$ cat src/rtl/match_sweep_ctrl_pkg.sv
// Shared types and constants for the board match sweeper: colour width, state encoding, cell indexing.
// Latency: none. Backpressure: none.
package match_pkg;

  localparam int ROWS_DEF = 8;
  localparam int COLS_DEF = 8;
  localparam int CW       = 3;

  localparam logic [CW-1:0] EMPTY = '0;

`ifdef MATCH_SWEEP_GRAVITY_EN
  typedef enum logic [2:0] {
    ST_IDLE,
    ST_SCAN,
    ST_CLEAR,
    ST_FALL,
    ST_DONE
  } sweep_state_t;
`else
  typedef enum logic [2:0] {
    ST_IDLE,
    ST_SCAN,
    ST_CLEAR,
    ST_DONE
  } sweep_state_t;
`endif

  // Row-major flat position of cell (r,c); row 0 is the top of the board.
  function automatic int cell_idx(input int r, input int c, input int cols = COLS_DEF);
    return r * cols + c;
  endfunction

endpackage

$ cat src/rtl/match_sweep_ctrl_if.sv
// Request/result bundle between the board owner (master) and the sweeper (slave).
// Latency: none. Backpressure: start is ignored by the slave while busy.
interface match_sweep_ctrl_if
  import match_pkg::*;
#(
  parameter int ROWS = ROWS_DEF,
  parameter int COLS = COLS_DEF
) ();

  logic                      start;
  logic [ROWS*COLS*CW-1:0]   board_in;
  logic                      busy;
  logic                      done;
  logic [ROWS*COLS*CW-1:0]   board_out;
  logic [ROWS*COLS-1:0]      clear_mask;
  logic [7:0]                clear_count;
  logic                      any_match;

  modport master (
    output start, board_in,
    input  busy, done, board_out, clear_mask, clear_count, any_match
  );

  modport slave (
    input  start, board_in,
    output busy, done, board_out, clear_mask, clear_count, any_match
  );

endinterface

$ cat src/rtl/match_sweep_ctrl_run_detect.sv
// Three-cell run detector: hit when all three colours are equal and non-empty.
// Latency: combinational. Backpressure: none.
module match_run_detect
  import match_pkg::*;
(
  input  logic [CW-1:0] a,
  input  logic [CW-1:0] b,
  input  logic [CW-1:0] c,
  output logic          hit
);

  assign hit = (a != EMPTY) && (a == b) && (a == c);

endmodule

$ cat src/rtl/match_sweep_ctrl.sv
// Full-board run-of-3 sweep and clear; optional column gravity with cascade via MATCH_SWEEP_GRAVITY_EN.
// Latency: ROWS*COLS+2 cycles start->done per pass; start is ignored (not queued) while busy.
module match_sweep_ctrl
  import match_pkg::*;
#(
  parameter int ROWS = ROWS_DEF,
  parameter int COLS = COLS_DEF
) (
  input  logic               clk,
  input  logic               rst_n,
  match_sweep_ctrl_if.slave  sw
);

  localparam int N  = ROWS * COLS;
  localparam int IW = (N > 1) ? $clog2(N) : 1;

  typedef logic [IW-1:0] idx_t;

  sweep_state_t  state;
  logic [CW-1:0] cells [N];
  logic [N-1:0]  mask;
  idx_t          idx;
  logic          busy_q;
  logic          done_q;
  logic [7:0]    count_q;
  logic          any_q;
  logic [N-1:0]  mask_out_q;

  // Neighbour addresses fold back onto the current cell when out of range;
  // the h_ok/v_ok qualifiers discard those hits.
  int            row;
  int            col;
  logic          h_ok;
  logic          v_ok;
  idx_t          ph1, ph2, pv1, pv2;
  logic          hit_h;
  logic          hit_v;
  logic [N-1:0]  scan_bits;

  match_run_detect u_hdet (
    .a   (cells[idx]),
    .b   (cells[ph1]),
    .c   (cells[ph2]),
    .hit (hit_h)
  );

  match_run_detect u_vdet (
    .a   (cells[idx]),
    .b   (cells[pv1]),
    .c   (cells[pv2]),
    .hit (hit_v)
  );

  always_comb begin
    row  = int'(idx) / COLS;
    col  = int'(idx) % COLS;
    h_ok = (col + 2 < COLS);
    v_ok = (row + 2 < ROWS);
    ph1  = h_ok ? idx_t'(cell_idx(row, col + 1, COLS)) : idx;
    ph2  = h_ok ? idx_t'(cell_idx(row, col + 2, COLS)) : idx;
    pv1  = v_ok ? idx_t'(cell_idx(row + 1, col, COLS)) : idx;
    pv2  = v_ok ? idx_t'(cell_idx(row + 2, col, COLS)) : idx;
    scan_bits = '0;
    if (hit_h && h_ok) begin
      scan_bits[idx] = 1'b1;
      scan_bits[ph1] = 1'b1;
      scan_bits[ph2] = 1'b1;
    end
    if (hit_v && v_ok) begin
      scan_bits[idx] = 1'b1;
      scan_bits[pv1] = 1'b1;
      scan_bits[pv2] = 1'b1;
    end
  end

  logic [15:0] pop;
  logic [15:0] sum;
  logic [7:0]  count_nxt;

  always_comb begin
    pop = '0;
    for (int i = 0; i < N; i++) begin
      pop = pop + 16'(mask[i]);
    end
    sum       = 16'(count_q) + pop;
    count_nxt = (sum > 16'd255) ? 8'hFF : sum[7:0];
  end

`ifdef MATCH_SWEEP_GRAVITY_EN
  logic [CW-1:0] fall_cells [N];
  logic [N-1:0]  moved;
  logic          fall_any;

  // One-row drop per cycle: a tile leaves its cell when the cell below is empty.
  always_comb begin
    moved = '0;
    for (int i = 0; i < N - COLS; i++) begin
      moved[i] = (cells[i] != EMPTY) && (cells[i + COLS] == EMPTY);
    end
    for (int i = 0; i < N; i++) begin
      fall_cells[i] = moved[i] ? EMPTY : cells[i];
      if (i >= COLS) begin
        if (moved[i - COLS]) begin
          fall_cells[i] = cells[i - COLS];
        end
      end
    end
    fall_any = |moved;
  end
`endif

  always_ff @(posedge clk or negedge rst_n) begin
    if (!rst_n) begin
      state      <= ST_IDLE;
      mask       <= '0;
      idx        <= '0;
      busy_q     <= 1'b0;
      done_q     <= 1'b0;
      count_q    <= '0;
      any_q      <= 1'b0;
      mask_out_q <= '0;
      for (int i = 0; i < N; i++) begin
        cells[i] <= EMPTY;
      end
    end else begin
      case (state)
        ST_IDLE: begin
          if (sw.start) begin
            for (int i = 0; i < N; i++) begin
              cells[i] <= sw.board_in[i*CW +: CW];
            end
            mask       <= '0;
            count_q    <= '0;
            any_q      <= 1'b0;
            mask_out_q <= '0;
            idx        <= '0;
            busy_q     <= 1'b1;
            state      <= ST_SCAN;
          end
        end
        ST_SCAN: begin
          mask <= mask | scan_bits;
          if (idx == idx_t'(N - 1)) begin
            state <= ST_CLEAR;
          end else begin
            idx <= idx + 1'b1;
          end
        end
        ST_CLEAR: begin
          for (int i = 0; i < N; i++) begin
            if (mask[i]) begin
              cells[i] <= EMPTY;
            end
          end
          count_q <= count_nxt;
          any_q   <= any_q | (|mask);
          // An empty cascade pass leaves the last useful mask visible.
          if (|mask) begin
            mask_out_q <= mask;
          end
`ifdef MATCH_SWEEP_GRAVITY_EN
          if (|mask) begin
            state <= ST_FALL;
          end else begin
            state  <= ST_DONE;
            done_q <= 1'b1;
          end
`else
          state  <= ST_DONE;
          done_q <= 1'b1;
`endif
        end
`ifdef MATCH_SWEEP_GRAVITY_EN
        ST_FALL: begin
          if (fall_any) begin
            for (int i = 0; i < N; i++) begin
              cells[i] <= fall_cells[i];
            end
          end else begin
            mask  <= '0;
            idx   <= '0;
            state <= ST_SCAN;
          end
        end
`endif
        ST_DONE: begin
          done_q <= 1'b0;
          busy_q <= 1'b0;
          state  <= ST_IDLE;
        end
        default: begin
          state <= ST_IDLE;
        end
      endcase
    end
  end

  always_comb begin
    for (int i = 0; i < N; i++) begin
      sw.board_out[i*CW +: CW] = cells[i];
    end
  end

  assign sw.busy        = busy_q;
  assign sw.done        = done_q;
  assign sw.clear_mask  = mask_out_q;
  assign sw.clear_count = count_q;
  assign sw.any_match   = any_q;

endmodule

$ cat src/flat_wrapper.sv
// flat-port wrapper written by rule: the top's interface ports become plain ports
module match_sweep_ctrl_flat import match_pkg::*;
#(
  parameter int ROWS = ROWS_DEF,
  parameter int COLS = COLS_DEF
)
  (clk, rst_n, sw_start, sw_board_in, sw_busy, sw_done, sw_board_out, sw_clear_mask, sw_clear_count, sw_any_match);
  match_sweep_ctrl_if #(.ROWS(ROWS), .COLS(COLS)) sw_i ();
  input  logic clk;
  input  logic rst_n;
  input wire logic [$bits(sw_i.start)-1:0] sw_start;
  input wire logic [$bits(sw_i.board_in)-1:0] sw_board_in;
  output wire logic [$bits(sw_i.busy)-1:0] sw_busy;
  output wire logic [$bits(sw_i.done)-1:0] sw_done;
  output wire logic [$bits(sw_i.board_out)-1:0] sw_board_out;
  output wire logic [$bits(sw_i.clear_mask)-1:0] sw_clear_mask;
  output wire logic [$bits(sw_i.clear_count)-1:0] sw_clear_count;
  output wire logic [$bits(sw_i.any_match)-1:0] sw_any_match;
  assign sw_i.start = sw_start;
  assign sw_i.board_in = sw_board_in;
  assign sw_busy = sw_i.busy;
  assign sw_done = sw_i.done;
  assign sw_board_out = sw_i.board_out;
  assign sw_clear_mask = sw_i.clear_mask;
  assign sw_clear_count = sw_i.clear_count;
  assign sw_any_match = sw_i.any_match;
  match_sweep_ctrl #(.ROWS(ROWS), .COLS(COLS)) u_core (.clk(clk), .rst_n(rst_n), .sw(sw_i));
endmodule
$ cat config.mk
export PLATFORM = ihp-sg13g2
export DESIGN_NAME = match_sweep_ctrl_flat
export DESIGN_NICKNAME = d
export VERILOG_FILES = /design/src/rtl/match_sweep_ctrl_pkg.sv /design/src/rtl/match_sweep_ctrl_if.sv /design/src/rtl/match_sweep_ctrl_run_detect.sv /design/src/rtl/match_sweep_ctrl.sv /design/src/flat_wrapper.sv
export SDC_FILE = /design/constraint.sdc
export NUM_CORES = 1
export LEC_CHECK = 0
export ABC_AREA = 1
export BUFFER_PORTS_ARGS = -buffer_cell sg13g2_buf_2
export CORE_ASPECT_RATIO = 1.25
export CORE_MARGIN = 22
export CORE_UTILIZATION = 55
export DETAILED_ROUTE_END_ITERATION = 12
export PLACE_DENSITY_LB_ADDON = 0.05
export SYNTH_ARGS = -nofsm -noshare
export SYNTH_HDL_FRONTEND = slang
export SYNTH_SLANG_ARGS = --single-unit
$ cat constraint.sdc
create_clock -name clk -period 4.16 [get_ports clk]
set_clock_uncertainty 0.1 [all_clocks]
set_input_delay 0.832 -clock clk [delete_from_list [all_inputs] [get_ports clk]]
set_output_delay 0.832 -clock clk [all_outputs]
set_load 0.02 [all_outputs]
# Yosys cells after proc, flatten, opt, wreduce, memory -nomap -nowiden
# Index checks and enable logic that the tools add are counted.
# classes
addsub	73
magnitude_cmp	18
eq_ne	76
muxes	115
n_bitwise	12
n_reduce_logical	88
# op_table
op	count
$add 16x1->16	62
$or 64x64->64	6
$pmux 192 s2	1
$mux 64	4
$pmux 64 s2	2
$mux 3	76
$reduce_and 3->1	66
$mux 192	1
$ne 2x1->1 const B	66
$bmux 3 s6	5
$reduce_or 64->1	1
$mux 6	6
$ge 7x7->1 const B	5
$lt 6x7->1 const B	5
$not 6->7	5
$lt 32x5->1 const B	1
$demux 1 s6	5
$ge 6x1->1 const B	5
$add 8x16->16	1
$gt 16x8->1 const B	1
$mux 8	2
$pmux 8 s2	1
$add 6x4->6	2
$add 6x6->6	2
other kinds (21)	51
# word_totals
reg_bits	340
out_inout_bits	267
word_cells	454

# Longest topological paths before layout
# Gate-level depths: netlist (run 1).
# logic_depth
depth_word	67
mapped_depth	52
mapped_depth_nobuf	50

# Modules after synthesis
# From an unflattened synthesis (run 1), not the netlist that was laid out.
# hier_totals
hier_cells	3161
hier_area_um2	40019.8
# modules_own_cells
module	instances	cells_per_inst	area_per_inst_um2	seq_area_each_um2
match_sweep_ctrl	1	3117	39602.5	16607.2
match_run_detect	2	22	208.7	0.0

# Worst setup path before layout (run 1)
# No wires, ideal clock.
# synth_path
kind	reg-to-reg
startpoint	register u_core.mask[1]
endpoint	register u_core.count_q[2], in the netlist u_core.sw.clear_count[2]
setup_ps	118
arrival_ps	2968
slack_ps	974
path_stages_with_launch	40
n_path_buf	2
path_cell_list	dfrbpq_1 buf_16 inv_4 nand2_2 nand3_1 nand3_1 nand3_1 a21oi_2 xnor2_1 a21oi_1 xnor2_1 xnor2_1 xor2_1 xnor2_1 nand2_1 nand3_1 nand2_1 nand2_2 [4 not listed] nand3_1 nand3_1 nand2_2 nand2_2 nand2_2 nand2_2 nand2_2 nand2_2 nand2_2 nand2_2 nand2_2 nand2_2 nand3_1 nand2_2 buf_8 nand2_2 nand2_2 nand2_2
# synth_between
elab_chain_cells	67
# synth_rtl
element	line_no	source
start, declared	match_sweep_ctrl.sv:21	logic [N-1:0] mask;
start signal, assigned	match_sweep_ctrl.sv:142	mask <= mask | scan_bits;
$add 1x1->2 (*)	match_sweep_ctrl.sv:83	pop = pop + 16'(mask[i]);
$add 16x1->16 (*) (62 in series)	match_sweep_ctrl.sv:83	
$add 8x16->16 (*)	match_sweep_ctrl.sv:85	sum = 16'(count_q) + pop;
$gt 16x8->1	match_sweep_ctrl.sv:86	count_nxt = (sum > 16'd255) ? 8'hFF : sum[7:0];
$mux 8 (*)	match_sweep_ctrl.sv:86	
$pmux 8 s2 (*)	match_sweep_ctrl.sv:126	case (state)
end signal, assigned	match_sweep_ctrl.sv:155	count_q <= count_nxt;
end, declared	match_sweep_ctrl.sv:25	logic [7:0] count_q;
# Mark *: on every way between the ends. The rest lies on a longest branch, timed or not.
# A chain may end at the register's enable or synchronous reset.

# Worst setup path after layout (run 1)
# layout_path
startpoint	register u_core.idx[2]
endpoint	register u_core.mask[14]
# layout_between
elab_chain_cells	18
elab_cells_between_ends	76
cone_classes	add/sub (6); order compare (11); eq/ne (4); mux (32); bitwise (11); reduce/logical (12)
# layout_rtl
element	line_no	source
start, declared	match_sweep_ctrl.sv:22	idx_t idx;
start signal, assigned	match_sweep_ctrl.sv:146	idx <= idx + 1'b1;
$add 3x2->4 or $add 3x1->4 (tied branches)	match_sweep_ctrl.sv:57, match_sweep_ctrl.sv:60, match_sweep_ctrl.sv:59	
$lt 32x5->1 or $add 6x6->6 (tied branches)	match_sweep_ctrl.sv:57, match_sweep_ctrl_pkg.sv:30	
$mux 6	match_sweep_ctrl.sv:59	ph1 = h_ok ? idx_t'(cell_idx(row, col + 1, COLS)) : idx;
$not 6->7 (implied by the code)	match_sweep_ctrl.sv:42	.b (cells[ph1]),
$bmux 3 s6	match_sweep_ctrl.sv:42	
$mux 3 (implied by the code) (2 in series)	match_sweep_ctrl.sv:42	
$eq 3x3->1	match_sweep_ctrl_run_detect.sv:12	assign hit = (a != EMPTY) && (a == b) && (a == c);
$logic_and 1x1->1 (2 in series)	match_sweep_ctrl_run_detect.sv:12	
$logic_and 1x1->1	match_sweep_ctrl.sv:64	if (hit_h && h_ok) begin
$mux 64	match_sweep_ctrl.sv:64	
$or 64x64->64 (no source line) (3 in series)	-	
$mux 64 (*)	match_sweep_ctrl.sv:69	if (hit_v && v_ok) begin
$or 64x64->64 (*)	match_sweep_ctrl.sv:142	
$pmux 64 s2 (*)	match_sweep_ctrl.sv:126	
# Mark *: on every way between the ends. The rest lies on a longest branch, timed or not. The select of a mux whose other input is x is not followed.

==> summary.txt, run 1 <==
Status
  • Status: completed

STA
  • Slew Limit Fails: 0
  • Setup TNS: 0 ns
  • Fmax: about 250 MHz
  • Worst-Margin Slew: roughly 0.56 ns
  • Max_slew headroom: slightly below 80%
  • Final clock period utilization by the worst path: 95.10%
  • Hold slack: 0.1909 ns
  • RSZ-0062 raised after global routing: false
  • Setup-failing EPs final: 0
  • Max-fanout violation count: 0
  • Fin crit period: roughly 4 ns
  • Final hold violations: 0

Detailed routing
  • Metal3 Wirelength: around 53 mm
  • Metal4 Routed Length: roughly 14 mm
  • Vias per inst: ~6.7
  • Wire length per cell: ~35 um
  • DR DRC count: 0
  • Drt initial violations: between 2k and 2.5k
  • Final WL: 128.9 mm
  • First drt pass iteration count: 5
  • DR vias: 24.83k
  • Metal2 wire length: ~60 mm
  • ANT nets after route: 0

CTS
  • TritonCTS clock tree: built
  • CTS buffer count: 52
  • Clock Path Buffers: 3
  • Root buffer cell: buf_16
  • H-tree Lvls: 3
  • Clock transition at path regs: approximately 0.03 ns
  • Clock Latency Late Sink: around 0.28 ns
  • Clock sinks: about 340
  • CTS Hold Bufs: 0

Cells and area
  • Cell area after layout: 47000 um^2
  • Non-Filler Instances: ~3.7k
  • Fraction of layout instances using a drive strength above 1: between 10% and 20%
  • Syn-to-layout area delta: 18.56%
  • Final nets: around 3.9k
  • Ant. Diodes: 0

Global routing
  • Vias in the first global route: 23.13k
  • Gr ovfl total: 0
  • First-pass GRT wire length: about 180 mm
  • Largest net degree at the start of global routing: 9
  • Initial antenna violation count: 0
  • Gr usage total: 16.68%

Setup path
  • Reg2Reg Launch Point: u_core.idx[2]
  • Critical Path Stages: 25
  • Critical path buffers and inverters: 10
  • Worst Setup SP: u_core.idx[2]
  • Peak fanout along the critical path: 8
  • Critical path's most frequent cell: buf_1
  • CP Class: reg -> reg
  • WP data arrival: roughly 4 ns
  • CP required: between 4 and 5 ns
  • Setup crit end kind: flip-flop
  • Top delay family on crit path: buffers and inverters
  • Startpoint types: flip-flop
  • Number of cells on the worst reg-to-reg path: 25
  • Slowest cell on the critical path: nand2_1
  • CP peak stage delay: ~0.24 ns

Place
  • Hpwl dp: around 110 mm
  • Placed Cells: roughly 3.7k
  • PortBufs: 461
  • Post-place instance area: roughly 44000 um^2
  • GPL Wtd Cong: roughly 0.62

Die
  • Initial core utilization: between 50% and 60%
  • Tapcell Cnt: 0
  • Height of the die: 344.2 um
  • Die width: 284.1 um
  • Ports: 462
  • Number of core rows: 79
  • Core area: between 70000 and 80000 um^2
  • Die ar.: between 90000 and 100000 um^2

Synthesis
  • Syn Nets: approximately 3.3k
  • Synth Warn #: 1
  • Proportion of synthesized area in mux cells: less than 1%
  • Compound-gate portion of the synthesized area: between 10% and 20%
  • Post-synthesis cell type count: 33
  • Cells after Synth: 3122
  • Synthesis-stage register bit count: between 300 and 400
  • Synthesized area: between 30000 and 40000 um^2
  • Xor and xnor area share after synthesis: under 10%
  • Syn_area_per_cell: 12.70 um^2
  • Largest family of logic cells by synthesized area: simple AND/OR/NAND/NOR gates
  • Sequential fraction of the synthesis area: around two fifths
  • Area share of and/or/nand/nor cells after synthesis: about a quarter

Worst hold path
  • Hold path depth: 2
  • Hold_sp: u_core.sw.clear_mask[21]
  • HP Class: reg -> reg

Power and ir drop
  • IR drop worst, VDD: 11.16 mV
  • Power per cell area: around 390 nW/um^2
  • Pleak: 1800 nW

Run
  • Max-cap violation count: 0
==> sequential cells by signal, indices dropped and copies added (netlist names) <==
register,count
u_core.sw.board_out,192
u_core.mask,64
u_core.sw.clear_mask,64
u_core.sw.clear_count,8
u_core.idx,6
u_core.state,2
u_core.sw.any_match,1
u_core.sw.busy,1
u_core.sw.done,1
==> Yosys cell counts, drive strengths merged <==
cell    count  area, um^2
or2         1       9.072
nand4      22       239.5
nand2b     84       772.9
and2       20       181.4
o21ai     487        4418
dfrbpq    339       16610
buf       198        1531
nand3     202        1833
and3        3       38.10
mux2        7       127.0
inv       491        2696
a21o        6       76.20
nor2b      42       381.0
nor2      170        1245
nand3b      1       12.70
xnor2      68       987.0
nand2     615        4674
nor3        9       81.65
nor4       11       119.8
a221oi     34       493.5
a21oi     205        1876
a22oi      86       933.0
xor2       21       304.8
==> layout make-up <==
type	count	area (um^2)
multi-input cells	2094	18810
inverters	491	2698
flip-flops and latches	339	16610
fillers	3822	24670
clock buffers	58	2631
repair buffers	743	6256
==> placed cells by master, fill, tap and decap left out <==
cell        n
nand2_1   557
o21ai_1   487
inv_1     479
buf_2     468
dfrbpq_1  339
buf_1     273
nand3_1   202
a21oi_1   202
nor2_1    167
a22oi_1    86
nand2b_1   82
xnor2_1    68
nand2_2    58
buf_16     58
nor2b_1    42
a221oi_1   34
nand4_1    22
xor2_1     21
and2_1     20
inv_2      11
nor4_1     11
nor3_1      9
mux2_1      7
a21o_1      6
a21oi_2     3
nor2_2      3
and3_1      3
nand2b_2    2
buf_4       2
inv_4       1
or2_1       1
nand3b_1    1
==> cell families after synthesis <==
kind of cell / Yosys count
xor+xnor: 89
buf+inv: 689
mux: 7
simple gates: 1180
compound gates: 818
flops: 339
==> tightest hold or removal path, delay by kind of cell (launching register included) <==
family             cells  cell delay, ns
DFF                    1            0.17
and+or+nand+nor        1            0.04
AOI/OAI and AO/OA      1            0.04
==> routing by layer <==
metal	vias to the layer above	share of wire (%)	global-route usage, %
Metal5	-	0.24	0
Metal4	36	11	2.594
Metal3	1620	41	24.39
Metal2	11560	48	41.94
Metal1	11610	-	-
==> power breakdown <==
group | switching, mW | internal, mW
registers | 0.922 | 5.91
clock network | 1.03 | 2.03
logic | 5.82 | 2.64
==> final timing paths <==
check,to,slack [ns]
setup / recovery,u_core.mask[14],0.20
hold / removal,u_core.sw.clear_mask[21],0.19
setup reg to reg,u_core.mask[14],0.20
hold reg to reg,u_core.sw.clear_mask[21],0.19
max in group asynchronous,u_core.sw.board_out[50],2.12
min in group asynchronous,u_core.sw.board_out[79],0.70
==> metrics by stage <==
| stage | utilization [%] | setup slack, ns | power, mW |
|---|---|---|---|
| 6_report | 65.58 | 0.2040 | 18.34 |
| 5_1_grt | 65.58 | 0.01678 | 19.25 |
| 4_1_cts | 65.55 | 0.3843 | 18.14 |
| 3_5_place_dp | 61.88 | 0.4335 | 15.10 |
| 3_3_place_gp | 61.88 | 0.5741 | 14.93 |
| 2_1_floorplan | - | 0.9742 | 11.65 |
==> repair_timing <==
| item | in CTS | in global routing |
|---|---|---|
| setup buffers | 0 | 2 |
| resized for setup | 0 | 1 |
| endpoints found under the setup margin | 0 | 7 |
Note: power is estimated with default switching activity, not from simulation.
==> run 2, diff against run 1 <==
CORE_MARGIN = unset   (was 22)
MAX_ROUTING_LAYER = Metal4   (was unset)
==> run 2 against run 1 <==
Sequential cell count unchanged. Wire length shrank 0.41%. Combinational power down 0.6%. Register-to-register slack better by 0.07 ns. Via count up 0.51%. Final area hardly changed. Core utilization rose by 0.13 points. Power fell by 0.27%. Critical path depth grew 16. Sequential share of layout area is essentially flat. Global-route usage rose by 7.7 points.
==> summary.txt, run 2 (synthesis gave the netlist of run 1 again) <==
Status
  • Status: completed

STA
  • Setup-failing EPs final: 0 (unchanged)
  • Final clock period utilization by the worst path: 93.53% (-1.6 points)
  • Worst-Margin Slew: 0.8044 ns (+0.2480 ns)
  • Setup TNS: 0 ns (unchanged)
  • Final hold violations: 0 (unchanged)
  • Max-fanout violation count: 0 (unchanged)
  • Max_slew headroom: 67.92% (-9.9 points)
  • RSZ-0062 raised after global routing: false
  • Fmax: 257.0 MHz (+1.7%)
  • Hold slack: 0.1914 ns (+0.0004910 ns)
  • Fin crit period: 3.891 ns (-0.06513 ns)
  • Slew Limit Fails: 0 (unchanged)

Run
  • Max-cap violation count: 0 (unchanged)

Cells and area
  • Max reg flops: 192 (unchanged)
  • Finished Core Util: 65.70% (+0.13 points)
  • Ant. Diodes: 0 (unchanged)
  • Final nets: 3915 (-0.026%)
  • Most frequent cells in the layout: nand2_1 (557), o21ai_1 (487), inv_1 (480), buf_2 (475), dfrbpq_1 (339)
  • Commonest non-fill, non-tap cell in the layout: nand2_1
  • Non-Filler Instances: 3724 (-0.027%)
  • Cell area after layout: 46990 um^2 (about the same)
  • Fraction of layout instances using a drive strength above 1: 16.41% (+0.14 points)
  • Syn-to-layout area delta: 18.55% (about the same)

CTS
  • Clock Path Buffers: 3 (unchanged)
  • CTS buffer count: 52 (unchanged)
  • TritonCTS clock tree: built
  • Number of gates resized after cts: 0 (unchanged)
  • Clock sinks: 339 (unchanged)
  • Clock Latency Late Sink: 0.29 ns (about the same)
  • H-tree Lvls: 3 (unchanged)
  • Root buffer cell: buf_16
  • Number of setup buffers added after CTS: 0 (unchanged)
  • Clock transition at path regs: 0.03 ns (about the same)
  • CTS Hold Bufs: 0 (unchanged)

Detailed routing
  • Final WL: 128.4 mm (-0.41%)
  • First drt pass iteration count: 5 (unchanged)
  • Drt initial violations: 2299 (-6.8%)
  • Vias per inst: 6.702 (+0.54%)
  • Wire length per cell: 34.49 um (-0.38%)
  • DR DRC count: 0 (unchanged)
  • ANT nets after route: 0 (unchanged)
  • DR vias: 24.96k (+0.51%)

Setup path
  • WP data arrival: 3.97 ns (-0.03 ns)
  • Setup crit end kind: flip-flop
  • Startpoint types: flip-flop
  • CP Class: reg -> reg
  • Top delay family on crit path: simple AND/OR/NAND/NOR gates
  • Critical path buffers and inverters: 4 (-6)
  • Peak fanout along the critical path: 7 (-1)
  • Slowest cell on the critical path: dfrbpq_1
  • CP peak stage delay: 0.21 ns (-0.03 ns)
  • Critical path's most frequent cell: nand2_2
  • CP required: 4.24 ns (+0.04 ns)

Place
  • GPL Wtd Cong: 0.7884 (+28%)
  • Hpwl dp: 108.5 mm (-0.72%)
  • Placed Cells: 3666 (+0.027%)
  • Post-place instance area: 44360 um^2 (about the same)
  • PortBufs: 461 (unchanged)

Power and ir drop
  • Switch share: 42.21% (-0.14 points)
  • Internal: 10.57 mW (about the same)
  • Clock Power Share: 16.7% (about the same)
  • Register share of total power: 37.3% (about the same)
  • Power per cell area: 389.3 nW/um^2 (-0.26%)
  • IR drop worst, VDD: 13.09 mV (+17%)
  • Switching power: 7.722 mW (-0.59%)
  • Pleak: 1777 nW (-1.3%)
  • Comb pwr share: 46.0% (about the same)

Die
  • Initial core utilization: 55.42% (+0.11 points)
  • Tapcell Cnt: 0 (unchanged)
  • Die width: 275.1 um (-3.2%)
  • Die ar.: 92210 um^2 (-5.7%)
  • Ports: 462 (unchanged)
  • Core area: 71530 um^2 (-0.20%)
  • Number of core rows: 79 (unchanged)
  • Height of the die: 335.2 um (-2.6%)

Global routing
  • Largest net degree at the start of global routing: 9 (unchanged)
  • First-pass GRT wire length: 184.1 mm (+0.29%)
  • Initial antenna violation count: 0 (unchanged)
  • Gr usage total: 24.42% (+7.7 points)
  • Gr ovfl total: 0 (unchanged)
  • Vias in the first global route: 23.58k (+2.0%)

Worst hold path
  • HP Class: reg -> reg
## run 2: metrics by stage
stage | setup WS (ns) | total power, mW
final | 0.2692 | 18.30
after global routing | 0.009184 | 19.18
after CTS | 0.3999 | 18.05
after detailed placement | 0.4304 | 15.02
after global placement | 0.6338 | 14.84
after floorplan | 0.9742 | 11.65
## run 2: final timing paths
kind	startpoint	end	slack, ns	cells after the start
max in group asynchronous	rst_n	u_core.sw.clear_mask[58]	2.08	6
min	u_core.sw.clear_mask[27]	u_core.sw.clear_mask[27]	0.19	2
max reg2reg	u_core.mask[30]	u_core.sw.clear_count[2]	0.27	41
min reg2reg	u_core.sw.clear_mask[27]	u_core.sw.clear_mask[27]	0.19	2
min in group asynchronous	rst_n	u_core.sw.board_out[90]	0.74	1
max	u_core.mask[30]	u_core.sw.clear_count[2]	0.27	41
## run 2: routing by layer
layer	wire length, um	GRT usage (%)	vias up
Metal1	-	-	11610
Metal2	59930	44.30	11550
Metal3	51880	25.17	1792
Metal4	16610	3.590	0
Metal5	0	-	-
## run 2: area by class of cell
class / instances / area [um^2]
Fill cell: 3872 / 24530
Multi-Input combinational cell: 2094 / 18810
Sequential cell: 339 / 16610
Timing Repair Buffer: 742 / 6254
Inverter: 491 / 2696
Clock buffer: 58 / 2631
## run 2: worst min-delay path, delay by kind of cell (launching register included)
family	cells	cell delay, ns
compound gates	1	0.04
flops	1	0.17
simple gates	1	0.05
## run 2: power by group through the flow
| stage | Sequential (mW) | Clock [mW] | Combinational (mW) |
|---|---|---|---|
| finish | 6.83 | 3.05 | 8.41 |
| global route | 6.92 | 3.15 | 9.12 |
| CTS | 6.81 | 3.03 | 8.21 |
| detailed placement | 6.84 | 0 | 8.17 |
| global placement | 6.83 | 0 | 8.01 |
| floorplan | 6.87 | 0 | 4.77 |
==> run 3, diff against run 2 <==
BUFFER_PORTS_ARGS = -buffer_cell sg13g2_buf_4   (was -buffer_cell sg13g2_buf_2)
==> run 3 against run 2 <==
Final cell count unchanged. First-iteration DRC count down 5.9%. Count of clock-buffer cells in the layout unchanged. Non-clock buffer count unchanged. Critical path depth down 19. Setup slack better by 0.067 ns. Combinational power up 5.5%. Sequential power about the same. Sequential cell count unchanged. Sequential share of layout area down 1.8 points. Critical path type unchanged. Highest routed layer unchanged.
==> summary.txt, run 3 (synthesis gave the netlist of run 1 again) <==
Place
  • GPL Wtd Cong: 0.7703 (-2.3%)
  • Hpwl dp: 108.9 mm (+0.42%)
  • PortBufs: 461 (unchanged)

CTS
  • CTS buffer count: 52 (unchanged)
  • H-tree Lvls: 3 (unchanged)
  • Clock Path Buffers: 3 (unchanged)
  • Clock sinks: 339 (unchanged)
  • Root buffer cell: buf_16
  • Number of gates resized after cts: 0 (unchanged)
  • Clock transition at path regs: 0.03 ns (about the same)
  • TritonCTS clock tree: built
  • Clock Latency Late Sink: 0.28 ns (about the same)
  • CTS Hold Bufs: 0 (unchanged)

Global routing
  • First-pass GRT wire length: 185.4 mm (+0.70%)
  • Vias in the first global route: 23.72k (+0.61%)
  • Initial antenna violation count: 0 (unchanged)
  • Gr ovfl total: 0 (unchanged)
  • Gr usage total: 24.54% (+0.12 points)
  • Largest net degree at the start of global routing: 9 (unchanged)

Cells and area
  • Ant. Diodes: 0 (unchanged)
  • Final nets: 3915 (unchanged)
  • Commonest non-fill, non-tap cell in the layout: nand2_1
  • Fraction of layout instances using a drive strength above 1: 16.27% (-0.13 points)
  • Most frequent cells in the layout: nand2_1 (557), o21ai_1 (487), inv_1 (480), buf_4 (464), dfrbpq_1 (339)
  • Max reg flops: 192 (unchanged)
  • Fill cells: 3602 (-7.0%)
  • Syn-to-layout area delta: 24.89%

Detailed routing
  • Final WL: 128.2 mm (-0.17%)
  • DR vias: 24.84k (-0.48%)
  • First drt pass iteration count: 5 (unchanged)
  • ANT nets after route: 0 (unchanged)
  • Vias per inst: 6.669 (-0.48%)
  • Wire length per cell: 34.43 um (-0.17%)
  • Drt initial violations: 2163 (-5.9%)
  • DR DRC count: 0 (unchanged)

Die
  • Core area: 71530 um^2 (unchanged)
  • Height of the die: 335.2 um (unchanged)
  • Die width: 275.1 um (unchanged)
  • Die ar.: 92210 um^2 (unchanged)
  • Initial core utilization: 55.42% (unchanged)
  • Ports: 462 (unchanged)
  • Number of core rows: 79 (unchanged)
  • Tapcell Cnt: 0 (unchanged)

Run
  • Max-cap violation count: 0 (unchanged)

STA
  • Max-fanout violation count: 0 (unchanged)
  • Final clock period utilization by the worst path: 91.91% (-1.6 points)
  • Setup-failing EPs final: 0 (unchanged)
  • RSZ-0062 raised after global routing: false
  • Max_slew headroom: 77.83% (+9.9 points)
  • Worst-Margin Slew: 0.5558 ns (-0.2485 ns)
  • Setup TNS: 0 ns (unchanged)
  • Fmax: 261.5 MHz (+1.8%)
  • Fin crit period: 3.823 ns (-0.06741 ns)
  • Final hold violations: 0 (unchanged)
  • Slew Limit Fails: 0 (unchanged)

Power and ir drop
  • Power per cell area: 379.1 nW/um^2 (-2.6%)
  • IR drop worst, VDD: 12.51 mV (-4.5%)
  • Total power: 18.77 mW (+2.6%)
  • Pleak: 1712 nW (-3.7%)

Setup path
  • WP data arrival: 3.87 ns (-0.10 ns)
  • Peak fanout along the critical path: 8 (+1)
  • CP required: 4.20 ns (-0.04 ns)
  • CP Class: reg -> reg
  • Startpoint types: flip-flop
  • Setup crit end kind: flip-flop

Worst hold path
  • HP Class: reg -> reg

Status
  • Status: completed
## run 3: changes by cell type in the layout (fill, tap and decap cells not counted)
cell | before | now
buf_4 | 1 | 464
buf_2 | 475 | 7
buf_1 | 266 | 271
## run 3: area by class of cell
type	count	area [um^2]	area share, %
inverter	491	2696	5.446
timing repair buffer	742	8765	17.71
sequential	339	16610	33.55
clock buffer	58	2631	5.314
multi-input combinational	2094	18810	37.99
## run 3: layer usage
metal / routed length (um) / track usage (%) / share of wire [%]
Metal2: 60140 / 44.19 / 47
Metal5: 0 / - / 0
Metal4: 16620 / 4.240 / 13
Metal3: 51450 / 25.04 / 40
## run 3: final timing paths
check | startpoint | endpoint | slack, ns | cells past startpoint
setup / recovery | u_core.idx[2] | u_core.mask[34] | 0.34 | 22
hold / removal | u_core.sw.clear_mask[25] | u_core.sw.clear_mask[25] | 0.19 | 2
setup reg to reg | u_core.idx[2] | u_core.mask[34] | 0.34 | 22
max in group asynchronous | rst_n | u_core.sw.clear_mask[54] | 2.08 | 5
min in group asynchronous | rst_n | u_core.sw.board_out[93] | 0.67 | 1
hold reg to reg | u_core.sw.clear_mask[25] | u_core.sw.clear_mask[25] | 0.19 | 2
## run 3: per-stage QoR
stage | setup slack (ns) | util, % | area [um^2] | std cells | hold slack [ns]
after floorplan | 0.9742 | - | 39640 | 3122 | 0.1776
final | 0.3366 | 69.21 | 49510 | 3724 | 0.1943
after detailed placement | 0.4258 | 65.52 | 46860 | 3664 | 0.1899
after global routing | 0.009837 | 69.21 | 49510 | 3724 | 0.2115
after CTS | 0.4138 | 69.19 | 49490 | 3722 | 0.1988
after global placement | 0.5422 | 65.52 | 46860 | 3664 | 0.1882
## run 3: what timing repair did
item / in CTS / in global routing
endpoints found under the hold margin: 0 / 0
setup buffers: 0 / 2
endpoints found under the setup margin: 0 / 7
## run 3: power breakdown
part	internal (mW)	total (mW)	switching, mW
clock	2.02	3.03	1.01
sequential	5.91	6.86	0.953
combinational	3.06	8.87	5.81
total	11.0	18.8	7.77
## run 3: worst max-delay path, stage by stage (launching register included)
cell,delay [ns]
dfrbpq_1,0.22
buf_1,0.20
nor2_1,0.35
buf_1,0.26
buf_1,0.19
buf_1,0.19
buf_1,0.21
nand2b_1,0.11
nand3_1,0.07
nand3_1,0.09
nand3_1,0.07
nor2b_1,0.13
nand4_1,0.17
o21ai_1,0.09
xnor2_1,0.09
nor4_1,0.11
nand2_1,0.21
buf_1,0.18
nor2_1,0.24
inv_1,0.18
nor2_1,0.09
o21ai_1,0.08
o21ai_1,0.06
